`config.mk`:
```
export PLATFORM = ihp-sg13g2
export DESIGN_NAME = uart_ibus_bridge
export DESIGN_NICKNAME = d
export VERILOG_FILES = /design/src/rtl/uart_ibus_bridge_pkg.sv /design/src/rtl/uart_ibus_bridge_byte_rx.sv /design/src/rtl/uart_ibus_bridge.sv
export SDC_FILE = /design/constraint.sdc
export NUM_CORES = 1
export LEC_CHECK = 0
export BUFFER_PORTS_ARGS = -buffer_cell sg13g2_buf_2
export CAP_MARGIN = 20
export CORE_MARGIN = 17
export CORE_UTILIZATION = 24
export CTS_BUF_LIST = sg13g2_buf_4
export CTS_CLUSTER_SIZE = 5
export DETAILED_ROUTE_END_ITERATION = 16
export PLACE_DENSITY = 0.44
export SYNTH_ARGS = -nofsm -noshare
export SYNTH_HDL_FRONTEND = slang
export SYNTH_SLANG_ARGS = --single-unit
```
`constraint.sdc`:
```
create_clock -name clk -period 1.2 [get_ports clk]
set_input_delay 0.24 -clock clk [delete_from_list [all_inputs] [get_ports clk]]
set_output_delay 0.24 -clock clk [all_outputs]
set_load 0.01 [all_outputs]
```
`src/rtl/uart_ibus_bridge_pkg.sv`:
```
// Shared constants for the UART-to-ibus bridge: command bytes, parser and
// receiver state encodings, and a byte-join helper.
package uart_ibus_bridge_pkg;

  localparam logic [7:0] CMD_WR   = 8'h57;
  localparam logic [7:0] CMD_RD   = 8'h52;
  localparam logic [7:0] ACK_BYTE = 8'h06;

  localparam logic [3:0] P_IDLE     = 4'd0;
  localparam logic [3:0] P_ADR_H    = 4'd1;
  localparam logic [3:0] P_ADR_L    = 4'd2;
  localparam logic [3:0] P_DAT_H    = 4'd3;
  localparam logic [3:0] P_DAT_L    = 4'd4;
  localparam logic [3:0] P_ISSUE    = 4'd5;
  localparam logic [3:0] P_WAIT_RD  = 4'd6;
  localparam logic [3:0] P_SEND_H   = 4'd7;
  localparam logic [3:0] P_SEND_L   = 4'd8;
  localparam logic [3:0] P_SEND_ACK = 4'd9;

  localparam logic [1:0] RX_IDLE  = 2'd0;
  localparam logic [1:0] RX_START = 2'd1;
  localparam logic [1:0] RX_DATA  = 2'd2;
  localparam logic [1:0] RX_STOP  = 2'd3;

  function automatic logic [15:0] join16(input logic [7:0] hi, input logic [7:0] lo);
    return {hi, lo};
  endfunction

endpackage

```
`src/rtl/uart_ibus_bridge_byte_rx.sv`:
```
// uart_byte_rx: 2-FF synchroniser, 8N1 bit timing and stop-bit check.
// Emits one-cycle valid_o with data_o, or ferr_o when the stop bit reads 0.
module uart_byte_rx
  import uart_ibus_bridge_pkg::*;
#(
  parameter int CLKS_PER_BIT = 434
) (
  input  logic       clk,
  input  logic       rst,
  input  logic       rx_i,
  output logic [7:0] data_o,
  output logic       valid_o,
  output logic       ferr_o
);

  localparam int CW = (CLKS_PER_BIT > 2) ? $clog2(CLKS_PER_BIT) : 1;
  localparam logic [CW-1:0] HALF_M1 = CW'(CLKS_PER_BIT / 2 - 1);
  localparam logic [CW-1:0] BIT_M1  = CW'(CLKS_PER_BIT - 1);

  logic          meta_q, sync_q, prev_q;
  logic [1:0]    state_q, state_d;
  logic [CW-1:0] cnt_q, cnt_d;
  logic [2:0]    bit_q, bit_d;
  logic [7:0]    shift_q, shift_d;
  logic [7:0]    data_q, data_d;
  logic          valid_q, valid_d, ferr_q, ferr_d;

  // Frame sequencing: start rechecked at half-bit, then every full bit is a mid-bit sample.
  always_comb begin
    state_d = state_q;
    cnt_d   = cnt_q;
    bit_d   = bit_q;
    shift_d = shift_q;
    data_d  = data_q;
    valid_d = 1'b0;
    ferr_d  = 1'b0;
    case (state_q)
      RX_IDLE: begin
        if (prev_q && !sync_q) begin
          state_d = RX_START;
          cnt_d   = '0;
        end else begin
          state_d = RX_IDLE;
        end
      end
      RX_START: begin
        if (cnt_q == HALF_M1) begin
          cnt_d   = '0;
          bit_d   = 3'd0;
          state_d = sync_q ? RX_IDLE : RX_DATA;
        end else begin
          cnt_d = cnt_q + CW'(1);
        end
      end
      RX_DATA: begin
        if (cnt_q == BIT_M1) begin
          cnt_d   = '0;
          shift_d = {sync_q, shift_q[7:1]};
          bit_d   = bit_q + 3'd1;
          state_d = (bit_q == 3'd7) ? RX_STOP : RX_DATA;
        end else begin
          cnt_d = cnt_q + CW'(1);
        end
      end
      RX_STOP: begin
        if (cnt_q == BIT_M1) begin
          state_d = RX_IDLE;
          if (sync_q) begin
            valid_d = 1'b1;
            data_d  = shift_q;
          end else begin
            ferr_d = 1'b1;
          end
        end else begin
          cnt_d = cnt_q + CW'(1);
        end
      end
      default: state_d = RX_IDLE;
    endcase
  end

  always_ff @(posedge clk) begin
    if (rst) begin
      meta_q  <= 1'b1;
      sync_q  <= 1'b1;
      prev_q  <= 1'b1;
      state_q <= RX_IDLE;
      cnt_q   <= '0;
      bit_q   <= 3'd0;
      shift_q <= 8'h00;
      data_q  <= 8'h00;
      valid_q <= 1'b0;
      ferr_q  <= 1'b0;
    end else begin
      meta_q  <= rx_i;
      sync_q  <= meta_q;
      prev_q  <= sync_q;
      state_q <= state_d;
      cnt_q   <= cnt_d;
      bit_q   <= bit_d;
      shift_q <= shift_d;
      data_q  <= data_d;
      valid_q <= valid_d;
      ferr_q  <= ferr_d;
    end
  end

  assign data_o  = data_q;
  assign valid_o = valid_q;
  assign ferr_o  = ferr_q;

endmodule

```
`src/rtl/uart_ibus_bridge.sv`:
```
// UART command front-end driving the systolic4 ibus ('W' aH aL dH dL / 'R' aH aL).
// Define UART_IBUS_ACK_EN to send an 0x06 acknowledge byte after every write strobe.
module uart_ibus_bridge
  import uart_ibus_bridge_pkg::*;
#(
  parameter int CLKS_PER_BIT = 434,
  parameter int RD_LAT       = 1,
  parameter int TIMEOUT_CLKS = 200000
) (
  input  logic        clk,
  input  logic        rst,
  input  logic        rx,
  output logic        tx,
  output logic        ren,
  output logic [15:0] ibus_radr,
  input  logic [15:0] ibus_rdata,
  output logic        wen,
  output logic [15:0] ibus_wadr,
  output logic [15:0] ibus_wdata,
  output logic        busy,
  output logic        frame_err
);

  localparam int CW = (CLKS_PER_BIT > 2) ? $clog2(CLKS_PER_BIT) : 1;
  localparam int TW = (TIMEOUT_CLKS > 2) ? $clog2(TIMEOUT_CLKS) : 1;
  localparam int LW = (RD_LAT > 2) ? $clog2(RD_LAT) : 1;
  localparam logic [CW-1:0] BIT_M1 = CW'(CLKS_PER_BIT - 1);
  localparam logic [TW-1:0] TMO_M1 = TW'(TIMEOUT_CLKS - 1);
  localparam logic [LW-1:0] LAT_M1 = LW'(RD_LAT - 1);

  logic [7:0] rx_data_s;
  logic       rx_valid_s, rx_ferr_s;

  uart_byte_rx #(.CLKS_PER_BIT(CLKS_PER_BIT)) u_rx (
    .clk     (clk),
    .rst     (rst),
    .rx_i    (rx),
    .data_o  (rx_data_s),
    .valid_o (rx_valid_s),
    .ferr_o  (rx_ferr_s)
  );

  logic [3:0]    state_q, state_d;
  logic          is_rd_q, is_rd_d;
  logic [15:0]   adr_q, adr_d;
  logic [7:0]    dat_h_q, dat_h_d, reply_lo_q, reply_lo_d;
  logic [TW-1:0] tmo_q, tmo_d;
  logic [LW-1:0] lat_q, lat_d;
  logic          ren_q, ren_d, wen_q, wen_d;
  logic [15:0]   radr_q, radr_d, wadr_q, wadr_d, wdata_q, wdata_d;
  logic          ferr_q, ferr_d, busy_q;
  logic          tx_start_s, tx_done_s;
  logic [7:0]    tx_byte_s;
  logic          tx_q, tx_d, tx_busy_q, tx_busy_d;
  logic [8:0]    tx_sh_q, tx_sh_d;
  logic [CW-1:0] tx_cnt_q, tx_cnt_d;
  logic [3:0]    tx_bit_q, tx_bit_d;

  assign tx_done_s = tx_busy_q && (tx_cnt_q == BIT_M1) && (tx_bit_q == 4'd9);

  // Command parser; strobes are registered so they coincide with the ISSUE state.
  always_comb begin
    state_d    = state_q;
    is_rd_d    = is_rd_q;
    adr_d      = adr_q;
    dat_h_d    = dat_h_q;
    reply_lo_d = reply_lo_q;
    tmo_d      = tmo_q;
    lat_d      = lat_q;
    ren_d      = 1'b0;
    wen_d      = 1'b0;
    radr_d     = radr_q;
    wadr_d     = wadr_q;
    wdata_d    = wdata_q;
    ferr_d     = ferr_q | rx_ferr_s;
    tx_start_s = 1'b0;
    tx_byte_s  = 8'h00;
    case (state_q)
      P_IDLE: begin
        tmo_d = '0;
        if (rx_valid_s && (rx_data_s == CMD_WR || rx_data_s == CMD_RD)) begin
          is_rd_d = (rx_data_s == CMD_RD);
          state_d = P_ADR_H;
        end else begin
          state_d = P_IDLE;
        end
      end
      P_ADR_H, P_ADR_L, P_DAT_H, P_DAT_L: begin
        if (rx_ferr_s) begin
          state_d = P_IDLE;
          tmo_d   = '0;
        end else if (rx_valid_s) begin
          tmo_d = '0;
          case (state_q)
            P_ADR_H: begin
              adr_d[15:8] = rx_data_s;
              state_d     = P_ADR_L;
            end
            P_ADR_L: begin
              adr_d[7:0] = rx_data_s;
              if (is_rd_q) begin
                ren_d   = 1'b1;
                radr_d  = join16(adr_q[15:8], rx_data_s);
                state_d = P_ISSUE;
              end else begin
                state_d = P_DAT_H;
              end
            end
            P_DAT_H: begin
              dat_h_d = rx_data_s;
              state_d = P_DAT_L;
            end
            default: begin
              wen_d   = 1'b1;
              wadr_d  = adr_q;
              wdata_d = join16(dat_h_q, rx_data_s);
              state_d = P_ISSUE;
            end
          endcase
        end else if (tmo_q == TMO_M1) begin
          state_d = P_IDLE;
          tmo_d   = '0;
        end else begin
          tmo_d = tmo_q + TW'(1);
        end
      end
      P_ISSUE: begin
        lat_d = '0;
        if (is_rd_q) begin
          state_d = P_WAIT_RD;
        end else begin
`ifdef UART_IBUS_ACK_EN
          tx_start_s = 1'b1;
          tx_byte_s  = ACK_BYTE;
          state_d    = P_SEND_ACK;
`else
          state_d    = P_IDLE;
`endif
        end
      end
      P_WAIT_RD: begin
        if (lat_q == LAT_M1) begin
          reply_lo_d = ibus_rdata[7:0];
          tx_start_s = 1'b1;
          tx_byte_s  = ibus_rdata[15:8];
          state_d    = P_SEND_H;
        end else begin
          lat_d = lat_q + LW'(1);
        end
      end
      P_SEND_H: begin
        if (tx_done_s) begin
          tx_start_s = 1'b1;
          tx_byte_s  = reply_lo_q;
          state_d    = P_SEND_L;
        end else begin
          state_d = P_SEND_H;
        end
      end
      P_SEND_L, P_SEND_ACK: begin
        state_d = tx_done_s ? P_IDLE : state_q;
      end
      default: state_d = P_IDLE;
    endcase
  end

  // 8N1 shifter: a new start may load on the same cycle the previous stop bit ends.
  always_comb begin
    tx_d      = tx_q;
    tx_busy_d = tx_busy_q;
    tx_sh_d   = tx_sh_q;
    tx_cnt_d  = tx_cnt_q;
    tx_bit_d  = tx_bit_q;
    if (tx_start_s) begin
      tx_busy_d = 1'b1;
      tx_d      = 1'b0;
      tx_sh_d   = {1'b1, tx_byte_s};
      tx_cnt_d  = '0;
      tx_bit_d  = 4'd0;
    end else if (tx_busy_q) begin
      if (tx_cnt_q == BIT_M1) begin
        tx_cnt_d = '0;
        if (tx_bit_q == 4'd9) begin
          tx_busy_d = 1'b0;
          tx_d      = 1'b1;
        end else begin
          tx_d     = tx_sh_q[0];
          tx_sh_d  = {1'b1, tx_sh_q[8:1]};
          tx_bit_d = tx_bit_q + 4'd1;
        end
      end else begin
        tx_cnt_d = tx_cnt_q + CW'(1);
      end
    end else begin
      tx_d = 1'b1;
    end
  end

  always_ff @(posedge clk) begin
    if (rst) begin
      state_q    <= P_IDLE;
      is_rd_q    <= 1'b0;
      adr_q      <= 16'h0000;
      dat_h_q    <= 8'h00;
      reply_lo_q <= 8'h00;
      tmo_q      <= '0;
      lat_q      <= '0;
      ren_q      <= 1'b0;
      wen_q      <= 1'b0;
      radr_q     <= 16'h0000;
      wadr_q     <= 16'h0000;
      wdata_q    <= 16'h0000;
      ferr_q     <= 1'b0;
      busy_q     <= 1'b0;
      tx_q       <= 1'b1;
      tx_busy_q  <= 1'b0;
      tx_sh_q    <= 9'h1FF;
      tx_cnt_q   <= '0;
      tx_bit_q   <= 4'd0;
    end else begin
      state_q    <= state_d;
      is_rd_q    <= is_rd_d;
      adr_q      <= adr_d;
      dat_h_q    <= dat_h_d;
      reply_lo_q <= reply_lo_d;
      tmo_q      <= tmo_d;
      lat_q      <= lat_d;
      ren_q      <= ren_d;
      wen_q      <= wen_d;
      radr_q     <= radr_d;
      wadr_q     <= wadr_d;
      wdata_q    <= wdata_d;
      ferr_q     <= ferr_d;
      busy_q     <= (state_d != P_IDLE) | tx_busy_d;
      tx_q       <= tx_d;
      tx_busy_q  <= tx_busy_d;
      tx_sh_q    <= tx_sh_d;
      tx_cnt_q   <= tx_cnt_d;
      tx_bit_q   <= tx_bit_d;
    end
  end

  assign tx         = tx_q;
  assign ren        = ren_q;
  assign wen        = wen_q;
  assign ibus_radr  = radr_q;
  assign ibus_wadr  = wadr_q;
  assign ibus_wdata = wdata_q;
  assign busy       = busy_q;
  assign frame_err  = ferr_q;

endmodule
```
`ihp-sg13g2_excerpts/config.mk`:
```
# Excerpt of ihp-sg13g2/config.mk
# A value set with ?= is a default, which the design's own settings replace.
export DONT_USE_CELLS += \
sg13g2_lgcp_1 \
sg13g2_sighold \
sg13g2_slgcp_1 \
sg13g2_dfrbp_2
export CORE_MARGIN ?= 17.5
export PLACE_DENSITY ?= 0.65
export MIN_ROUTING_LAYER    ?= Metal2
export MAX_ROUTING_LAYER    ?= Metal5
```
`ihp-sg13g2_excerpts/tech.lef`:
```
# Excerpt of ihp-sg13g2/lef/sg13g2_tech.lef
LAYER Metal1
  TYPE ROUTING ;
  DIRECTION HORIZONTAL ;
  PITCH 0.42 ;
  WIDTH 0.16 ;
END Metal1
LAYER Metal2
  TYPE ROUTING ;
  DIRECTION VERTICAL ;
  PITCH 0.48 ;
  WIDTH 0.20 ;
END Metal2
LAYER Metal3
  TYPE ROUTING ;
  DIRECTION HORIZONTAL ;
  PITCH 0.42 ;
  WIDTH 0.20 ;
END Metal3
LAYER Metal4
  TYPE ROUTING ;
  DIRECTION VERTICAL ;
  PITCH 0.48 ;
  WIDTH 0.20 ;
END Metal4
LAYER Metal5
  TYPE ROUTING ;
  DIRECTION HORIZONTAL ;
  PITCH 0.42 ;
  WIDTH 0.20 ;
END Metal5
# Excerpt of ihp-sg13g2/lef/sg13g2_stdcell.lef
SITE CoreSite
  CLASS CORE ;
  SIZE 0.48 BY 3.78 ;
END CoreSite
```
`ihp-sg13g2_excerpts/setRC.tcl`:
```
# Excerpt of ihp-sg13g2/setRC.tcl
# Resistance in kohm and capacitance in pF, per um of wire. Final timing uses extracted values instead.
set_layer_rc -layer Metal2 -resistance 2.53519E-03 -capacitance 1.69121E-04
set_layer_rc -layer Metal3 -resistance 1.54329E-03 -capacitance 1.82832E-04
set_layer_rc -layer Metal4 -resistance 6.31424E-04 -capacitance 1.66454E-04
set_layer_rc -layer Metal5 -resistance 6.84051E-04 -capacitance 8.57431E-05
set_wire_rc -signal -resistance 2.07259E-03 -capacitance 1.73072E-04
set_wire_rc -clock -resistance 2.48603E-03 -capacitance 1.44812E-04
```
`ihp-sg13g2_excerpts/cells.lib`:
```
/* Excerpt of the cell library that the flow read, with its values unchanged. It holds, for a
   selection of cell families, the type with the most instances after synthesis (run 1). It also
   covers part of the worst setup path after synthesis (run 1). Some of that path's arcs have their
   delay table, with only the index points near the path's slews and loads. Of an arc's conditions,
   only those that set its delay on the path are kept. Further tables are examples, with their first
   few index points only. Other cells, attributes and tables are omitted. */
/* ihp-sg13g2/lib/sg13g2_stdcell_typ_1p20V_25C.lib */
library (sg13g2_stdcell_typ_1p20V_25C) {
  delay_model : table_lookup;
  capacitive_load_unit (1,pf);
  leakage_power_unit : "1pW";
  time_unit : "1ns";
  voltage_unit : "1V";
  nom_temperature : 25;
  nom_voltage : 1.2;
  operating_conditions (sg13g2_stdcell_typ_1p20V_25C) {
    process : 1;
    temperature : 25;
    voltage : 1.2;
  }
  lu_table_template (TIMING_DELAY_7x7ds1) {
    variable_1 : input_net_transition;
    variable_2 : total_output_net_capacitance;
  }
  power_lut_template (passive_POWER_7x1ds1) {
    variable_1 : input_transition_time;
  }
  cell (sg13g2_a21o_1) {
    area : 12.7008;
    pin (X) {
      direction : "output";
      function : "((A1*A2)+B1)";
      timing () {
        related_pin : "A2";
        timing_sense : positive_unate;
        timing_type : combinational;
        when : "!B1";
        cell_fall (TIMING_DELAY_7x7ds1) {
          index_1 ("0.0186, 0.0966");
          index_2 ("0.001, 0.0234");
          values ( \
            "0.100553, 0.165033", \
            "0.131804, 0.196942" \
          );
        }
      }
    }
    pin (A1) {
      direction : "input";
      capacitance : 0.00271758;
      rise_capacitance : 0.00270998;
      fall_capacitance : 0.00272519;
    }
    pin (A2) {
      direction : "input";
      capacitance : 0.00280734;
      rise_capacitance : 0.00285139;
      fall_capacitance : 0.00276328;
    }
    pin (B1) {
      direction : "input";
      capacitance : 0.00263163;
      rise_capacitance : 0.00269596;
      fall_capacitance : 0.00256731;
    }
  }
  cell (sg13g2_a21oi_1) {
    area : 9.072;
    cell_leakage_power : 114.477;
    pin (Y) {
      direction : "output";
      function : "!((A1*A2)+B1)";
    }
    pin (A1) {
      direction : "input";
      capacitance : 0.00301392;
      rise_capacitance : 0.00298592;
      fall_capacitance : 0.00304192;
    }
    pin (A2) {
      direction : "input";
      capacitance : 0.00304949;
      rise_capacitance : 0.00309582;
      fall_capacitance : 0.00300316;
    }
    pin (B1) {
      direction : "input";
      capacitance : 0.00287829;
      rise_capacitance : 0.0029488;
      fall_capacitance : 0.00280779;
    }
  }
  cell (sg13g2_buf_4) {
    area : 14.5152;
    pin (X) {
      direction : "output";
      function : "A";
      timing () {
        related_pin : "A";
        timing_sense : positive_unate;
        timing_type : combinational;
        cell_rise (TIMING_DELAY_7x7ds1) {
          index_1 ("0.0186, 0.0966, 0.174");
          index_2 ("0.001, 0.0936, 0.156");
          values ( \
            "0.0708627, 0.146472, 0.190494", \
            "0.112562, 0.189354, 0.233147", \
            "0.142069, 0.221334, 0.264958" \
          );
        }
      }
    }
    pin (A) {
      direction : "input";
      capacitance : 0.00370215;
      rise_capacitance : 0.0038592;
      fall_capacitance : 0.00354511;
    }
  }
  cell (sg13g2_dfrbpq_1) {
    area : 48.9888;
    cell_leakage_power : 510.516;
    pin (Q) {
      direction : "output";
      function : "IQ";
      timing () {
        related_pin : "CLK";
        timing_sense : non_unate;
        timing_type : rising_edge;
        cell_rise (TIMING_DELAY_7x7ds1) {
          index_1 ("0.0186, 0.0966");
          index_2 ("0.001, 0.0234, 0.039");
          values ( \
            "0.156312, 0.221556, 0.264872", \
            "0.193883, 0.259702, 0.303134" \
          );
        }
      }
    }
    pin (CLK) {
      direction : "input";
      capacitance : 0.00276968;
      rise_capacitance : 0.00296935;
      fall_capacitance : 0.00253673;
      internal_power () {
        rise_power (passive_POWER_7x1ds1) {
          index_1 ("0.0186, 0.0966, 0.174");
          values ( \
            "0.0110468, 0.0106605, 0.0106869" \
          );
        }
      }
    }
    pin (D) {
      direction : "input";
      capacitance : 0.00141962;
      rise_capacitance : 0.00140953;
      fall_capacitance : 0.00142972;
    }
    pin (RESET_B) {
      direction : "input";
      capacitance : 0.00508666;
      rise_capacitance : 0.00509659;
      fall_capacitance : 0.00507838;
    }
    ff (IQ,IQN) {
      clear : "RESET_B'";
      clocked_on : "CLK";
      next_state : "D";
    }
  }
  cell (sg13g2_nand2_1) {
    area : 7.2576;
    cell_leakage_power : 81.2456;
    pin (Y) {
      direction : "output";
      function : "!(A*B)";
    }
    pin (A) {
      direction : "input";
      capacitance : 0.00288593;
      rise_capacitance : 0.00292764;
      fall_capacitance : 0.00284422;
    }
    pin (B) {
      direction : "input";
      capacitance : 0.00297812;
      rise_capacitance : 0.00309603;
      fall_capacitance : 0.0028602;
    }
  }
  cell (sg13g2_nand4_1) {
    area : 10.8864;
    pin (Y) {
      direction : "output";
      function : "!(A*B*C*D)";
      timing () {
        related_pin : "B";
        timing_sense : negative_unate;
        timing_type : combinational;
        cell_fall (TIMING_DELAY_7x7ds1) {
          index_1 ("0.0186, 0.0966");
          index_2 ("0.001, 0.0234");
          values ( \
            "0.0712232, 0.249198", \
            "0.0971045, 0.281225" \
          );
        }
      }
    }
    pin (A) {
      direction : "input";
      capacitance : 0.00287103;
      rise_capacitance : 0.00290247;
      fall_capacitance : 0.00283958;
    }
    pin (B) {
      direction : "input";
      capacitance : 0.00301034;
      rise_capacitance : 0.00310698;
      fall_capacitance : 0.00291369;
    }
    pin (C) {
      direction : "input";
      capacitance : 0.00302907;
      rise_capacitance : 0.00313842;
      fall_capacitance : 0.00291972;
    }
    pin (D) {
      direction : "input";
      capacitance : 0.00299934;
      rise_capacitance : 0.00312127;
      fall_capacitance : 0.00287742;
    }
  }
  cell (sg13g2_nor2b_1) {
    area : 9.072;
    pin (Y) {
      direction : "output";
      function : "!(A+!B_N)";
      timing () {
        related_pin : "B_N";
        timing_sense : positive_unate;
        timing_type : combinational;
        cell_rise (TIMING_DELAY_7x7ds1) {
          index_1 ("0.0186, 0.0966, 0.174");
          index_2 ("0.001, 0.0234");
          values ( \
            "0.0718906, 0.203199", \
            "0.105429, 0.236985", \
            "0.126989, 0.258726" \
          );
        }
      }
    }
    pin (A) {
      direction : "input";
      capacitance : 0.00292348;
      rise_capacitance : 0.00299738;
      fall_capacitance : 0.00284958;
    }
    pin (B_N) {
      direction : "input";
      capacitance : 0.00226593;
      rise_capacitance : 0.00229613;
      fall_capacitance : 0.00223574;
    }
  }
  cell (sg13g2_o21ai_1) {
    area : 9.072;
    pin (Y) {
      direction : "output";
      function : "!((A1+A2)*B1)";
      timing () {
        related_pin : "A1";
        timing_sense : negative_unate;
        timing_type : combinational;
        cell_fall (TIMING_DELAY_7x7ds1) {
          index_1 ("0.0186, 0.0966");
          index_2 ("0.001, 0.0234, 0.039");
          values ( \
            "0.0463427, 0.141384, 0.206096", \
            "0.0732122, 0.176555, 0.241735" \
          );
        }
      }
    }
    pin (A1) {
      direction : "input";
      capacitance : 0.00337155;
      rise_capacitance : 0.00346418;
      fall_capacitance : 0.00327892;
    }
    pin (A2) {
      direction : "input";
      capacitance : 0.0033406;
      rise_capacitance : 0.00352754;
      fall_capacitance : 0.00315366;
    }
    pin (B1) {
      direction : "input";
      capacitance : 0.00320963;
      rise_capacitance : 0.00329962;
      fall_capacitance : 0.00311964;
    }
  }
  cell (sg13g2_or2_1) {
    area : 9.072;
    pin (X) {
      direction : "output";
      function : "(A+B)";
      timing () {
        related_pin : "B";
        timing_sense : positive_unate;
        timing_type : combinational;
        cell_rise (TIMING_DELAY_7x7ds1) {
          index_1 ("0.0186, 0.0966");
          index_2 ("0.001, 0.0234");
          values ( \
            "0.0521907, 0.117816", \
            "0.0863646, 0.152687" \
          );
        }
      }
    }
    pin (A) {
      direction : "input";
      capacitance : 0.00246875;
      rise_capacitance : 0.0024593;
      fall_capacitance : 0.00247819;
    }
    pin (B) {
      direction : "input";
      capacitance : 0.00229712;
      rise_capacitance : 0.00234896;
      fall_capacitance : 0.00224527;
    }
  }
}
```
==> The excerpt's cells in the synthesized netlist (run 1) <==
{ "synth_cells_by_type": {"columns": ["lib_cell", "count", "area_um2"], "rows": [
  ["nand2_1", 201, 1458.8],
  ["dfrbpq_1", 165, 8083.2],
  ["a21oi_1", 114, 1034.2],
  ["o21ai_1", 41, 372.0],
  ["nand4_1", 17, 185.1],
  ["nor2b_1", 14, 127.0],
  ["or2_1", 11, 99.8],
  ["buf_4", 10, 145.2],
  ["a21o_1", 10, 127.0],
  ["types not in the excerpt (26)", 318, 3198.3],
  ["all cells", 901, 14830.4]
]} }

==> Cell delays on the worst setup path before layout (run 1) <==
No wires, ideal clock.
{ "synth_path_start": {"path_kind": "flip-flop to flip-flop", "launch_clock_arrival_ns": 0.0000} }
{ "synth_arcs": {"columns": ["lib_cell", "pins", "edges", "in_slew_ns", "output_load_pF", "arc_delay_ns", "t_out_ns"], "rows": [
  ["dfrbpq_1", "CLK -> Q", "rise -> rise", 0.0000, 0.0140, 0.1852, 0.1852],
  ["nor2b_1", "B_N -> Y", "rise -> rise", 0.0671, 0.0056, 0.1200, 0.3052],
  ["nand4_1", "B -> Y", "rise -> fall", 0.0692, 0.0147, 0.1995, 0.5046],
  ["nor4_2", "A -> Y", "fall -> rise", 0.1958, 0.0039, 0.1740, 0.6786],
  ["buf_4", "A -> X", "rise -> rise", 0.1032, 0.0301, 0.1393, 0.8178],
  ["or2_1", "B -> X", "rise -> rise", 0.0496, 0.0087, 0.0884, 0.9063],
  ["buf_8", "A -> X", "rise -> rise", 0.0470, 0.0328, 0.0822, 0.9885],
  ["o21ai_1", "A1 -> Y", "rise -> fall", 0.0310, 0.0028, 0.0582, 1.0466],
  ["a21o_1", "A2 -> X", "fall -> fall", 0.0385, 0.0014, 0.1098, 1.1564]
]} }
{ "synth_capture": {"arrival_ns": 1.1564, "t_required_ns": 1.0808, "path_slack_ns": -0.0756} }

==> results of run 1 <==
-- logic make-up after synthesis --
kind of cell / share of synthesized area, %
multiplexers: 1.59
buffers and inverters: 5.37
other: 0.0489
AO/OA/AOI/OAI: 12.0
AND/OR/NAND/NOR: 24.5
flip-flops: 54.5
XOR/XNOR: 2.06
-- how the worst max path moves through the flow --
stage / startpoint / end / slack [ns] / depth (start not counted)
finish: tx_cnt_q[4] / tx_sh_q[1] / -0.07 / 7
global route: u_rx.cnt_q[3] / u_rx.shift_q[6] / -0.15 / 9
CTS: tx_cnt_q[4] / tx_sh_q[7] / -0.06 / 7
detailed placement: tx_cnt_q[4] / tx_sh_q[3] / -0.15 / 7
global placement: tx_cnt_q[4] / tx_sh_q[6] / -0.14 / 7
floorplan: state_q[2] / tx_sh_q[0] / -0.05 / 10
-- per-layer routing --
layer   routed length (um)  vias up  track usage, %
Metal3               13500       45            8.34
Metal1                   -     3939               -
Metal5                   0        -               0
Metal4                 191        0               0
Metal2               16100     3035            11.6
-- what timing repair did --
| action | in CTS | in global routing |
|---|---|---|
| endpoints found under the setup margin | 90 | 143 |
| setup buffers | 11 | 26 |
| hold buffers | 8 | 1 |
| resized for setup | 16 | 122 |
| pin swaps | 15 | 97 |
| hold endpoints to repair | 8 | 1 |
-- state kept, by name, summed over array words and instances, names as in the netlist, 9 cells and up --
| signal | count |
|---|---|
| adr_q | 16 |
| ibus_radr | 16 |
| ibus_wadr | 16 |
| ibus_wdata | 16 |
| tmo_q | 18 |
| tx_cnt_q | 9 |
| u_rx.cnt_q | 9 |
-- stage by stage --
step	hold slack, ns	cells	worst slack [ns]
floorplan	0.266	1065	-0.0487
global placement	0.273	1274	-0.144
detailed placement	0.274	1274	-0.155
CTS	0.0181	1347	-0.0554
global route	-0.00146	1370	-0.153
finish	0.0525	1370	-0.0715
-- power by group through the flow --
stage | registers [mW] | logic (mW) | clock network, mW
after floorplan | 7.49 | 0.155 | 0
after global placement | 7.49 | 0.243 | 0
after detailed placement | 7.49 | 0.241 | 0
after CTS | 7.39 | 0.257 | 3.06
after global routing | 7.39 | 0.317 | 3.31
final | 7.40 | 0.280 | 2.93
-- layout make-up --
class                           count  area (sq um)
Sequential cell                   165          8100
Clock buffer                       49           711
Fill cell                        4108         41300
Clock inverter                      5          27.2
Timing Repair Buffer              321          3240
Multi-Input combinational cell    647          6340
Tie cell                          165          1200
Inverter                           18          99.8
-- synth_stat cells (7+ instances only) --
| cell | count |
|---|---|
| nand2_1 | 201 |
| dfrbpq_1 | 165 |
| a21oi_1 | 114 |
| nor2_1 | 50 |
| buf_1 | 43 |
| o21ai_1 | 41 |
| and2_1 | 36 |
| nand3_1 | 26 |
| inv_1 | 18 |
| nand2b_1 | 18 |
| nand4_1 | 17 |
| nor3_1 | 16 |
| nor2b_1 | 14 |
| a22oi_1 | 13 |
| mux2_1 | 13 |
| xor2_1 | 13 |
| buf_2 | 11 |
| or2_1 | 11 |
| a21o_1 | 10 |
| buf_4 | 10 |
| xnor2_1 | 8 |
| and3_1 | 7 |
| and4_1 | 7 |
-- worst register-to-register path: cells and delay by family, from the launching register on --
family / cells / stage delay [ns]
AO/OA/AOI/OAI: 2 / 0.18
buffers and inverters: 1 / 0.09
flip-flops: 1 / 0.19
AND/OR/NAND/NOR: 4 / 0.71
==> results.md, run 1 <==
* RR Startpoint: tx_cnt_q[4]
* R2r worst-path depth at 7
* Clk root buf: buf_4
* Clock group share of total power at 27.6%
* CP Capture Type: register
* Residual overflow from global routing at 0
* Avg WL per Cell at 21.8 um
* Sequential share of the synthesized area at 54.5%
* Design area at 0.0197 sq mm
* Worst-skew pair later-pin latency at 0.39 ns
* Status: finished, violations left
* Cell taking the most area after synthesis: dfrbpq_1
* Clock slew at reported path FFs at 0.05 ns
* Largest net degree at the start of global routing at 17
* RSZ-0062 raised after global routing: yes
* Hold Path Class: input pin to register
* Ports at 72
* Leakage at 2650 nW
* Final Hold Vio Count at 0
* FF+latch count, synth at 165
* Placed Area at 0.0178 sq mm
* Syn. warnings at 1
* Ant diodes at 0
* Failing checks: fanout limit, setup timing
* Cell Area, Synth at 0.0148 sq mm
* Worst Hold Depth at 2
* HPWL after DPL at 21.9 mm
* DRT iter0 DRCs at 253
* Area contributors post-synth: dfrbpq_1 (55%), nand2_1 (9.8%), a21oi_1 (7.0%), o21ai_1 (2.5%), nor2_1 (2.4%)
* Fin crit share at 106%
* Post-layout util at 32.3%
* Via Count at 7019
* Pre-antenna DRT Iters at 4
* CP max-delay cell: nor4_2
* Top cell type's share of synthesized area at 54.5%
* Synth Instances at 901
* Commonest cells after routing, fill and taps aside: nand2_1 (179), tiehi (165), dfrbpq_1 (157), buf_1 (157), buf_2 (107)
* End of the worst hold path: u_rx.cnt_q[1]
* Max Clock Skew at 0.0104 ns
* Fin worst setup slack at -0.0715 ns
* Kind of critical path: register to register
* Slew margin rel. at 87.0%
* Worst Tran Pin Value at 0.327 ns
* Final min period at 1.27 ns
* P&R area growth vs syn at 32.9%
* Effective utilization at floorplan at 24.3%
* Critical path buffer and inverter count at 1
* Initial antenna violation count at 0
* Max-Cap Viols at 0
* CTS H-tree depth at 5
* Die width at 283 um
* Post-route DRC at 0
* Hold Crit Start: rst
* Mean Syn Cell Area at 16.5 sq um
* Slowest stage delay, CP at 0.25 ns
* Placeable Area at 0.0610 sq mm
* CP Launch Type: register
* Top FF cell, synth: dfrbpq_1
* Layout Nets at 1386
* CTS tree: done
* NetSw at 1.62 mW
* Total Power at 10.6 mW
* Crit path required time at 1.48 ns
* Routed WL at 29.8 mm
* PortBufs at 71
* Comb pwr share at 2.6%
* Via/cell ratio at 5.12
* Max-fanout violation count at 1
* Final number of max-transition violations at 0
* Routed Antenna Nets at 0
* GR Util All Layers at 4.91%
* Reg2Reg Setup Slack at -0.07 ns
* CP delay by family, top: simple AND/OR/NAND/NOR gates
* Max Freq at 786 MHz
* Commonest non-fill, non-tap cell in the layout: nand2_1
* CP arrival at 1.56 ns
* R2R Path End: tx_sh_q[1]
* Aggregate negative setup slack at -1.59 ns
* Row Count at 65
* Clk buf depth at 3
* Sequential Power Share at 69.7%
* Yosys cell types at 35
* # setup viols final at 44
* Sw frac at 15.2%
* Internal Power at 8.99 mW
* Share of cells above drive strength 1 at 22.6%
* Tap Cells at 0
* CP Max Fanout at 6
* Die area at 0.0799 sq mm
* Pwr Density at 539 mW/mm^2
* Critical Path, Cell by Cell: nor2b_2, nand4_1, nor4_2, or2_2, buf_8, o21ai_1, a21o_1
* RePlAce Congestion at 0.484
* Cts bufs inserted at 49
* Vias in the first global route at 7480
* Die Y at 283 um
* TritonCTS Sinks at 165
* Max VDD drop at 9.29 mV
* Global-route wire length before repair at 46.6 mm
Note: power is estimated with default switching activity, not from simulation.
==> run 2, diff against run 1 <==
- CORE_MARGIN: 17 -> not set
==> run 2 against run 1 <==
  * The run still ends with fanout limit, setup timing unresolved
  * Worst setup slack improved by 0.048 ns
  * Maximum frequency rose by 3.9%
  * Power barely moved
  * Cell count fell by 0.80%
  * Register-to-register slack improved by 0.05 ns
  * Clock-buffer cell count did not move
  * Via count fell by 0.67%
  * Non-clock buffer count fell by 11
  * Final area fell by 1.1%
  * Critical endpoint is now u_rx.data_o[5]
==> results.md, run 2 (same netlist as run 1, synthesis figures left out) <==
* Max VDD drop at 4.84 mV (was 9.29 mV)
* Global-route wire length before repair at 45.7 mm (was 46.6 mm)
* Clk root buf: buf_4 (unchanged)
* RSZ-0062 raised after global routing: yes (unchanged)
* Placeable Area at 0.0610 sq mm (unchanged)
* Kind of critical path: register to register (unchanged)
* # setup viols final at 18 (was 44)
* Slew margin rel. at 89.3% (was 87.0%)
* Max-fanout violation count at 1 (unchanged)
* Residual overflow from global routing at 0 (unchanged)
* Largest net degree at the start of global routing at 17 (unchanged)
* Via/cell ratio at 5.13 (was 5.12)
* Routed WL at 29.5 mm (was 29.8 mm)
* Initial antenna violation count at 0 (unchanged)
* Crit path required time at 1.47 ns (was 1.48 ns)
* Tap Cells at 0 (unchanged)
* Max reg flops at 18 (unchanged)
* Max-Cap Viols at 0 (unchanged)
* Die area at 0.0804 sq mm (was 0.0799 sq mm)
* Worst Tran Pin Value at 0.269 ns (was 0.327 ns)
* Effective utilization at floorplan at 24.3% (unchanged)
* GR Util All Layers at 4.77% (was 4.91%)
* Failing checks: fanout limit, setup timing (unchanged)
* Layout Nets at 1375 (was 1386)
* Die width at 284 um (was 283 um)
* Worst Hold Depth at 2 (unchanged)
* Ant diodes at 0 (unchanged)
* CP Max Fanout at 8 (was 6)
* Via Count at 6972 (was 7019)
* CTS H-tree depth at 5 (unchanged)
* Die Y at 284 um (was 283 um)
* Largest reg by FF count: tmo_q (unchanged)
* Status: finished, violations left (unchanged)
* Clk buf depth at 3 (unchanged)
* Max Clock Skew at 0.0150 ns (was 0.0104 ns)
* Row Count at 65 (unchanged)
* HPWL after DPL at 22.0 mm (was 21.9 mm)
* Grt Metal4 use at 0% (unchanged)
* GRT Metal3 Usage at 8.12% (was 8.34%)
* Final min period at 1.22 ns (was 1.27 ns)
* Share of cells above drive strength 1 at 22.0% (was 22.6%)
* RePlAce Congestion at 0.481 (was 0.484)
* Hold Path Class: input pin to register (unchanged)
* Busiest grt layer: Metal2 (unchanged)
* TritonCTS Sinks at 165 (unchanged)
* Vias in the first global route at 7321 (was 7480)
* Fin worst setup slack at -0.0237 ns (was -0.0715 ns)
* Final Hold Vio Count at 0 (unchanged)
* Total Power at 10.6 mW (about the same)
* Fin crit share at 102% (was 106%)
* Pre-antenna DRT Iters at 6 (was 4)
* Worst-skew pair later-pin latency at 0.41 ns (was 0.39 ns)
* PortBufs at 71 (unchanged)
* CP Capture Type: register (unchanged)
* R2r worst-path depth at 7 (unchanged)
* Avg WL per Cell at 21.7 um (was 21.8 um)
* Leakage at 2660 nW (was 2650 nW)
* Ports at 72 (unchanged)
* Post-layout util at 32.0% (was 32.3%)
* P&R area growth vs syn at 31.4% (was 32.9%)
* Metal2 global-route usage at 11.3% (was 11.6%)
* Post-route DRC at 0 (unchanged)
* CTS tree: done (unchanged)
* DRT iter0 DRCs at 195 (was 253)
* Commonest non-fill, non-tap cell in the layout: nand2_1 (unchanged)
* Commonest cells after routing, fill and taps aside: nand2_1 (178), tiehi (165), buf_1 (156), dfrbpq_1 (152), buf_2 (107) (was nand2_1 (179), tiehi (165), dfrbpq_1 (157), buf_1 (157), buf_2 (107))
* Clock slew at reported path FFs at 0.04 ns (was 0.05 ns)
* Final number of max-transition violations at 0 (unchanged)
* Pwr Density at 544 mW/mm^2 (was 539 mW/mm^2)
* CP Launch Type: register (unchanged)
* Routed Antenna Nets at 0 (unchanged)
* Cts bufs inserted at 49 (unchanged)
* CP arrival at 1.50 ns (was 1.56 ns)
* Max Freq at 817 MHz (was 786 MHz)
[run 2: changes by cell type in the layout (fill, tap and decap cells not counted), sizes merged]
cell | previous run | this run
buf | 361 | 350
[run 2: worst paths after layout]
check / startpoint / end / slack (ns)
max: u_rx.cnt_q[3] / u_rx.data_o[5] / -0.02
min: rst / tx_busy_q / 0.06
max reg2reg: u_rx.cnt_q[3] / u_rx.data_o[5] / -0.02
min reg2reg: u_rx.meta_q / u_rx.sync_q / 0.29
[run 2: repair_timing]
action | 4_1_cts | 5_1_grt
hold buffers | 8 | 1
setup endpoints to repair | 49 | 135
pin swaps | 24 | 91
setup buffers | 7 | 29
gates resized for setup | 27 | 112
gates cloned | 0 | 0
hold endpoints to repair | 8 | 1
[run 2: layout make-up]
type                    count  area [sq um]
clock buffers              49           711
clock inverters             5          27.2
fillers                  4101         41500
inverters                  18          98.0
multi-input cells         647          6310
flip-flops and latches    165          8110
tie cells                 165          1200
repair buffers            310          3040
[run 2: worst max-delay path, stage by stage, from the launching register on]
cell and delay [ns]:
dfrbpq_2 0.19, nand3b_1 0.12, nor4_2 0.21, nand3_1 0.20
or2_1 0.18, buf_8 0.10, nand2_1 0.05, a21oi_2 0.05
[run 2: per-stage QoR]
step                cell area (sq um)  cells  TNS [ns]  worst slack, ns  hold slack (ns)
floorplan                       16000   1065    -0.252          -0.0487            0.266
global placement                17700   1262    -0.956           -0.103            0.269
detailed placement              17700   1262     -1.42          -0.0847            0.273
CTS                             18700   1331    -0.382          -0.0537           0.0144
global route                    19500   1359     -5.27           -0.153          0.00593
finish                          19500   1359    -0.264          -0.0237           0.0627
[run 2: power breakdown]
part	internal, mW	total, mW	switching, mW
sequential	7.39	7.40	0.0115
clock	1.51	2.94	1.43
combinational	0.0905	0.265	0.175
[run 2: metal layers]
metal | wire length [um] | up-vias
Metal1 | - | 3908
Metal2 | 16100 | 3041
Metal3 | 13300 | 23
Metal5 | 0 | -
Metal4 | 80 | 0
==> run 3, diff against run 2 <==
- CTS_BUF_LIST: sg13g2_buf_4 -> sg13g2_buf_2 sg13g2_buf_4 sg13g2_buf_8
- clock period: 1.2 -> 1 ns (I/O delays scaled with it)
==> run 3 against run 2 <==
  * The flow still finishes with violations (fanout limit, setup timing)
  * Power increased by 41%
  * Maximum frequency shrank 1.8%
  * Hold slack is essentially flat
  * Sequential share of layout area decreased by 4.3 points
  * Largest cell class unchanged
  * Critical path type unchanged
  * Combinational power rose by 39%
==> results.md, run 3 (same netlist as run 1, synthesis figures left out) <==
* GR Util All Layers at 5.17% (was 4.77%)
* Routed Antenna Nets at 0 (unchanged)
* Fin crit share at 125% (was 102%)
* Ant diodes at 0 (unchanged)
* Clock group share of total power at 37.8% (was 27.7%)
* CP arrival at 1.44 ns (was 1.50 ns)
* Pre-antenna DRT Iters at 4 (was 6)
* Max reg flops at 18 (unchanged)
* Critical path buffer and inverter count at 3 (was 1)
* NetSw at 2.30 mW (was 1.62 mW)
* Die Y at 284 um (unchanged)
* Routed WL at 31.6 mm (was 29.5 mm)
* Internal Power at 12.6 mW (was 8.99 mW)
* Fin worst setup slack at -0.246 ns (was -0.0237 ns)
* Largest reg by FF count: tmo_q (unchanged)
* Pwr Density at 687 mW/mm^2 (was 544 mW/mm^2)
* Ports at 72 (unchanged)
* Vias in the first global route at 7728 (was 7321)
* Critical Path, Cell by Cell: nor2b_2, buf_1, and4_1, buf_1, nand3_1, buf_8, nor2_2, o21ai_1, a21o_1 (was nand3b_1, nor4_2, nand3_1, or2_1, buf_8, nand2_1, a21oi_2)
* CP max-delay cell: dfrbpq_2 (was nor4_2)
* Clk root buf: buf_8 (was buf_4)
* Failing checks: fanout limit, setup timing (unchanged)
* Post-Place Cells at 1309 (was 1262)
* Sw frac at 15.4% (was 15.2%)
* CP Max Fanout at 8 (unchanged)
* DRT iter0 DRCs at 249 (was 195)
* CP Launch Type: register (unchanged)
* Clock slew at reported path FFs at 0.03 ns (was 0.04 ns)
* Via/cell ratio at 5.06 (was 5.13)
* Hold buffer count at CTS at 0 (was 8)
* Tap Cells at 0 (unchanged)
* Clk buf depth at 3 (unchanged)
* PortBufs at 71 (unchanged)
* CTS H-tree depth at 5 (unchanged)
* RSZ-0062 raised after global routing: yes (unchanged)
* Crit path required time at 1.19 ns (was 1.47 ns)
* Hold Path Class: input pin to register (unchanged)
* Placeable Area at 0.0610 sq mm (unchanged)
* Max Freq at 803 MHz (was 817 MHz)
* Effective utilization at floorplan at 24.3% (unchanged)
* Post-route DRC at 0 (unchanged)
* Final Non-Filler Cells at 1403 (was 1359)
* Layout Nets at 1419 (was 1375)
* Slowest stage delay, CP at 0.18 ns (was 0.21 ns)
* Design area at 0.0218 sq mm (was 0.0195 sq mm)
* Leakage at 2560 nW (was 2660 nW)
* Max Clock Skew at 0.00913 ns (was 0.0150 ns)
* Worst-skew pair later-pin latency at 0.31 ns (was 0.41 ns)
* Final number of max-transition violations at 0 (unchanged)
* Max VDD drop at 19.6 mV (was 4.84 mV)
* Largest net degree at the start of global routing at 17 (unchanged)
* CP delay by family, top: simple AND/OR/NAND/NOR gates (unchanged)
* Placed Area at 0.0185 sq mm (was 0.0177 sq mm)
* CTS tree: done (unchanged)
* P&R area growth vs syn at 46.7% (was 31.4%)
* Crit-path most repeated cell: buf_1
* Slew margin rel. at 89.6% (was 89.3%)
* HPWL after DPL at 23.1 mm (was 22.0 mm)
* Die width at 284 um (unchanged)
* RePlAce Congestion at 0.475 (was 0.481)
* TritonCTS Sinks at 165 (unchanged)
* CP Capture Type: register (unchanged)
* Die area at 0.0804 sq mm (unchanged)
* Sequential Power Share at 59.7% (was 69.8%)
* Max-fanout violation count at 1 (unchanged)
* Row Count at 65 (unchanged)
* Worst Tran Pin Value at 0.261 ns (was 0.269 ns)
* Status: finished, violations left (unchanged)
* Final min period at 1.25 ns (was 1.22 ns)
* Final Hold Vio Count at 0 (unchanged)
* Kind of critical path: register to register (unchanged)
* Residual overflow from global routing at 0 (unchanged)
* Max-Cap Viols at 0 (unchanged)
* Hold WS at 0.0624 ns (was 0.0627 ns)
* Via Count at 7093 (was 6972)
* Commonest cells after routing, fill and taps aside: buf_1 (169), tiehi (165), dfrbpq_1 (150), buf_2 (109), nand2_1 (105) (was nand2_1 (178), tiehi (165), buf_1 (156), dfrbpq_1 (152), buf_2 (107))
* Total Power at 14.9 mW (was 10.6 mW)
* Cts bufs inserted at 49 (unchanged)
* Global-route wire length before repair at 49.3 mm (was 45.7 mm)
* Commonest non-fill, non-tap cell in the layout: buf_1 (was nand2_1)
* Initial antenna violation count at 0 (unchanged)
* # setup viols final at 145 (was 18)
* Comb pwr share at 2.5% (about the same)
* Avg WL per Cell at 22.6 um (was 21.7 um)
* Share of cells above drive strength 1 at 34.4% (was 22.0%)
run 3: cell count changes in the layout (fill, tap and decap cells not counted), moves of 13 or more:
cell,change
buf_16,+14
buf_4,-50
a21oi_2,+60
buf_1,+13
a21oi_1,-60
buf_8,+74
nand2_1,-73
nand2_2,+73
run 3: worst paths after layout:
check             cells after the start     startpoint            end  slack (ns)
hold / removal                        3  ibus_rdata[3]  reply_lo_q[3]        0.06
hold reg to reg                       1    u_rx.meta_q    u_rx.sync_q        0.28
setup / recovery                      9    tx_cnt_q[5]     tx_sh_q[1]       -0.25
setup reg to reg                      9    tx_cnt_q[5]     tx_sh_q[1]       -0.25
run 3: metal layers:
layer | share of wire [%] | global-route usage [%] | up-vias | routed length [um]
Metal5 | 0 | 0 | - | 0
Metal4 | 0.59 | 0 | 0 | 188
Metal3 | 45 | 8.73 | 26 | 14200
Metal2 | 55 | 12.3 | 3054 | 17300
Metal1 | - | - | 4013 | -
run 3: what timing repair did:
item,4_1_cts,5_1_grt
gates resized for setup,169,129
setup buffers,25,24
pin swaps,68,110
endpoints found under the setup margin,158,159
gates cloned,0,0
hold endpoints to repair,0,0
run 3: stage by stage:
step           util (%)  TNS, ns  setup WS (ns)
6_report           35.7   -19.25         -0.246
5_1_grt            35.7   -32.17         -0.376
4_1_cts            34.2   -18.47         -0.280
3_5_place_dp       30.3   -22.90         -0.299
3_3_place_gp       30.3   -21.63         -0.260
2_1_floorplan         -    -7.95         -0.249
run 3: layout make-up:
type	count	area, sq um
Inverter	18	103
Tie cell	165	1200
Multi-Input combinational cell	647	6940
Clock buffer	49	1160
Timing Repair Buffer	354	4220
Clock inverter	5	27.2
Fill cell	4027	39200
Sequential cell	165	8110
run 3: power groups by stage:
| stage | sequential, mW | clock, mW | combinational [mW] |
|---|---|---|---|
| 2_1_floorplan | 8.99 | 0 | 0.195 |
| 6_report | 8.92 | 5.65 | 0.368 |
| 3_3_place_gp | 8.99 | 0 | 0.319 |
| 4_1_cts | 8.92 | 5.78 | 0.339 |
| 5_1_grt | 8.91 | 6.09 | 0.414 |
| 3_5_place_dp | 8.99 | 0 | 0.319 |
run 3: worst min-delay path: cells and delay by family:
family / cells / cell delay [ns]
AO/OA/AOI/OAI: 1 / 0.04
buffers and inverters: 1 / 0.06
AND/OR/NAND/NOR: 1 / 0.03
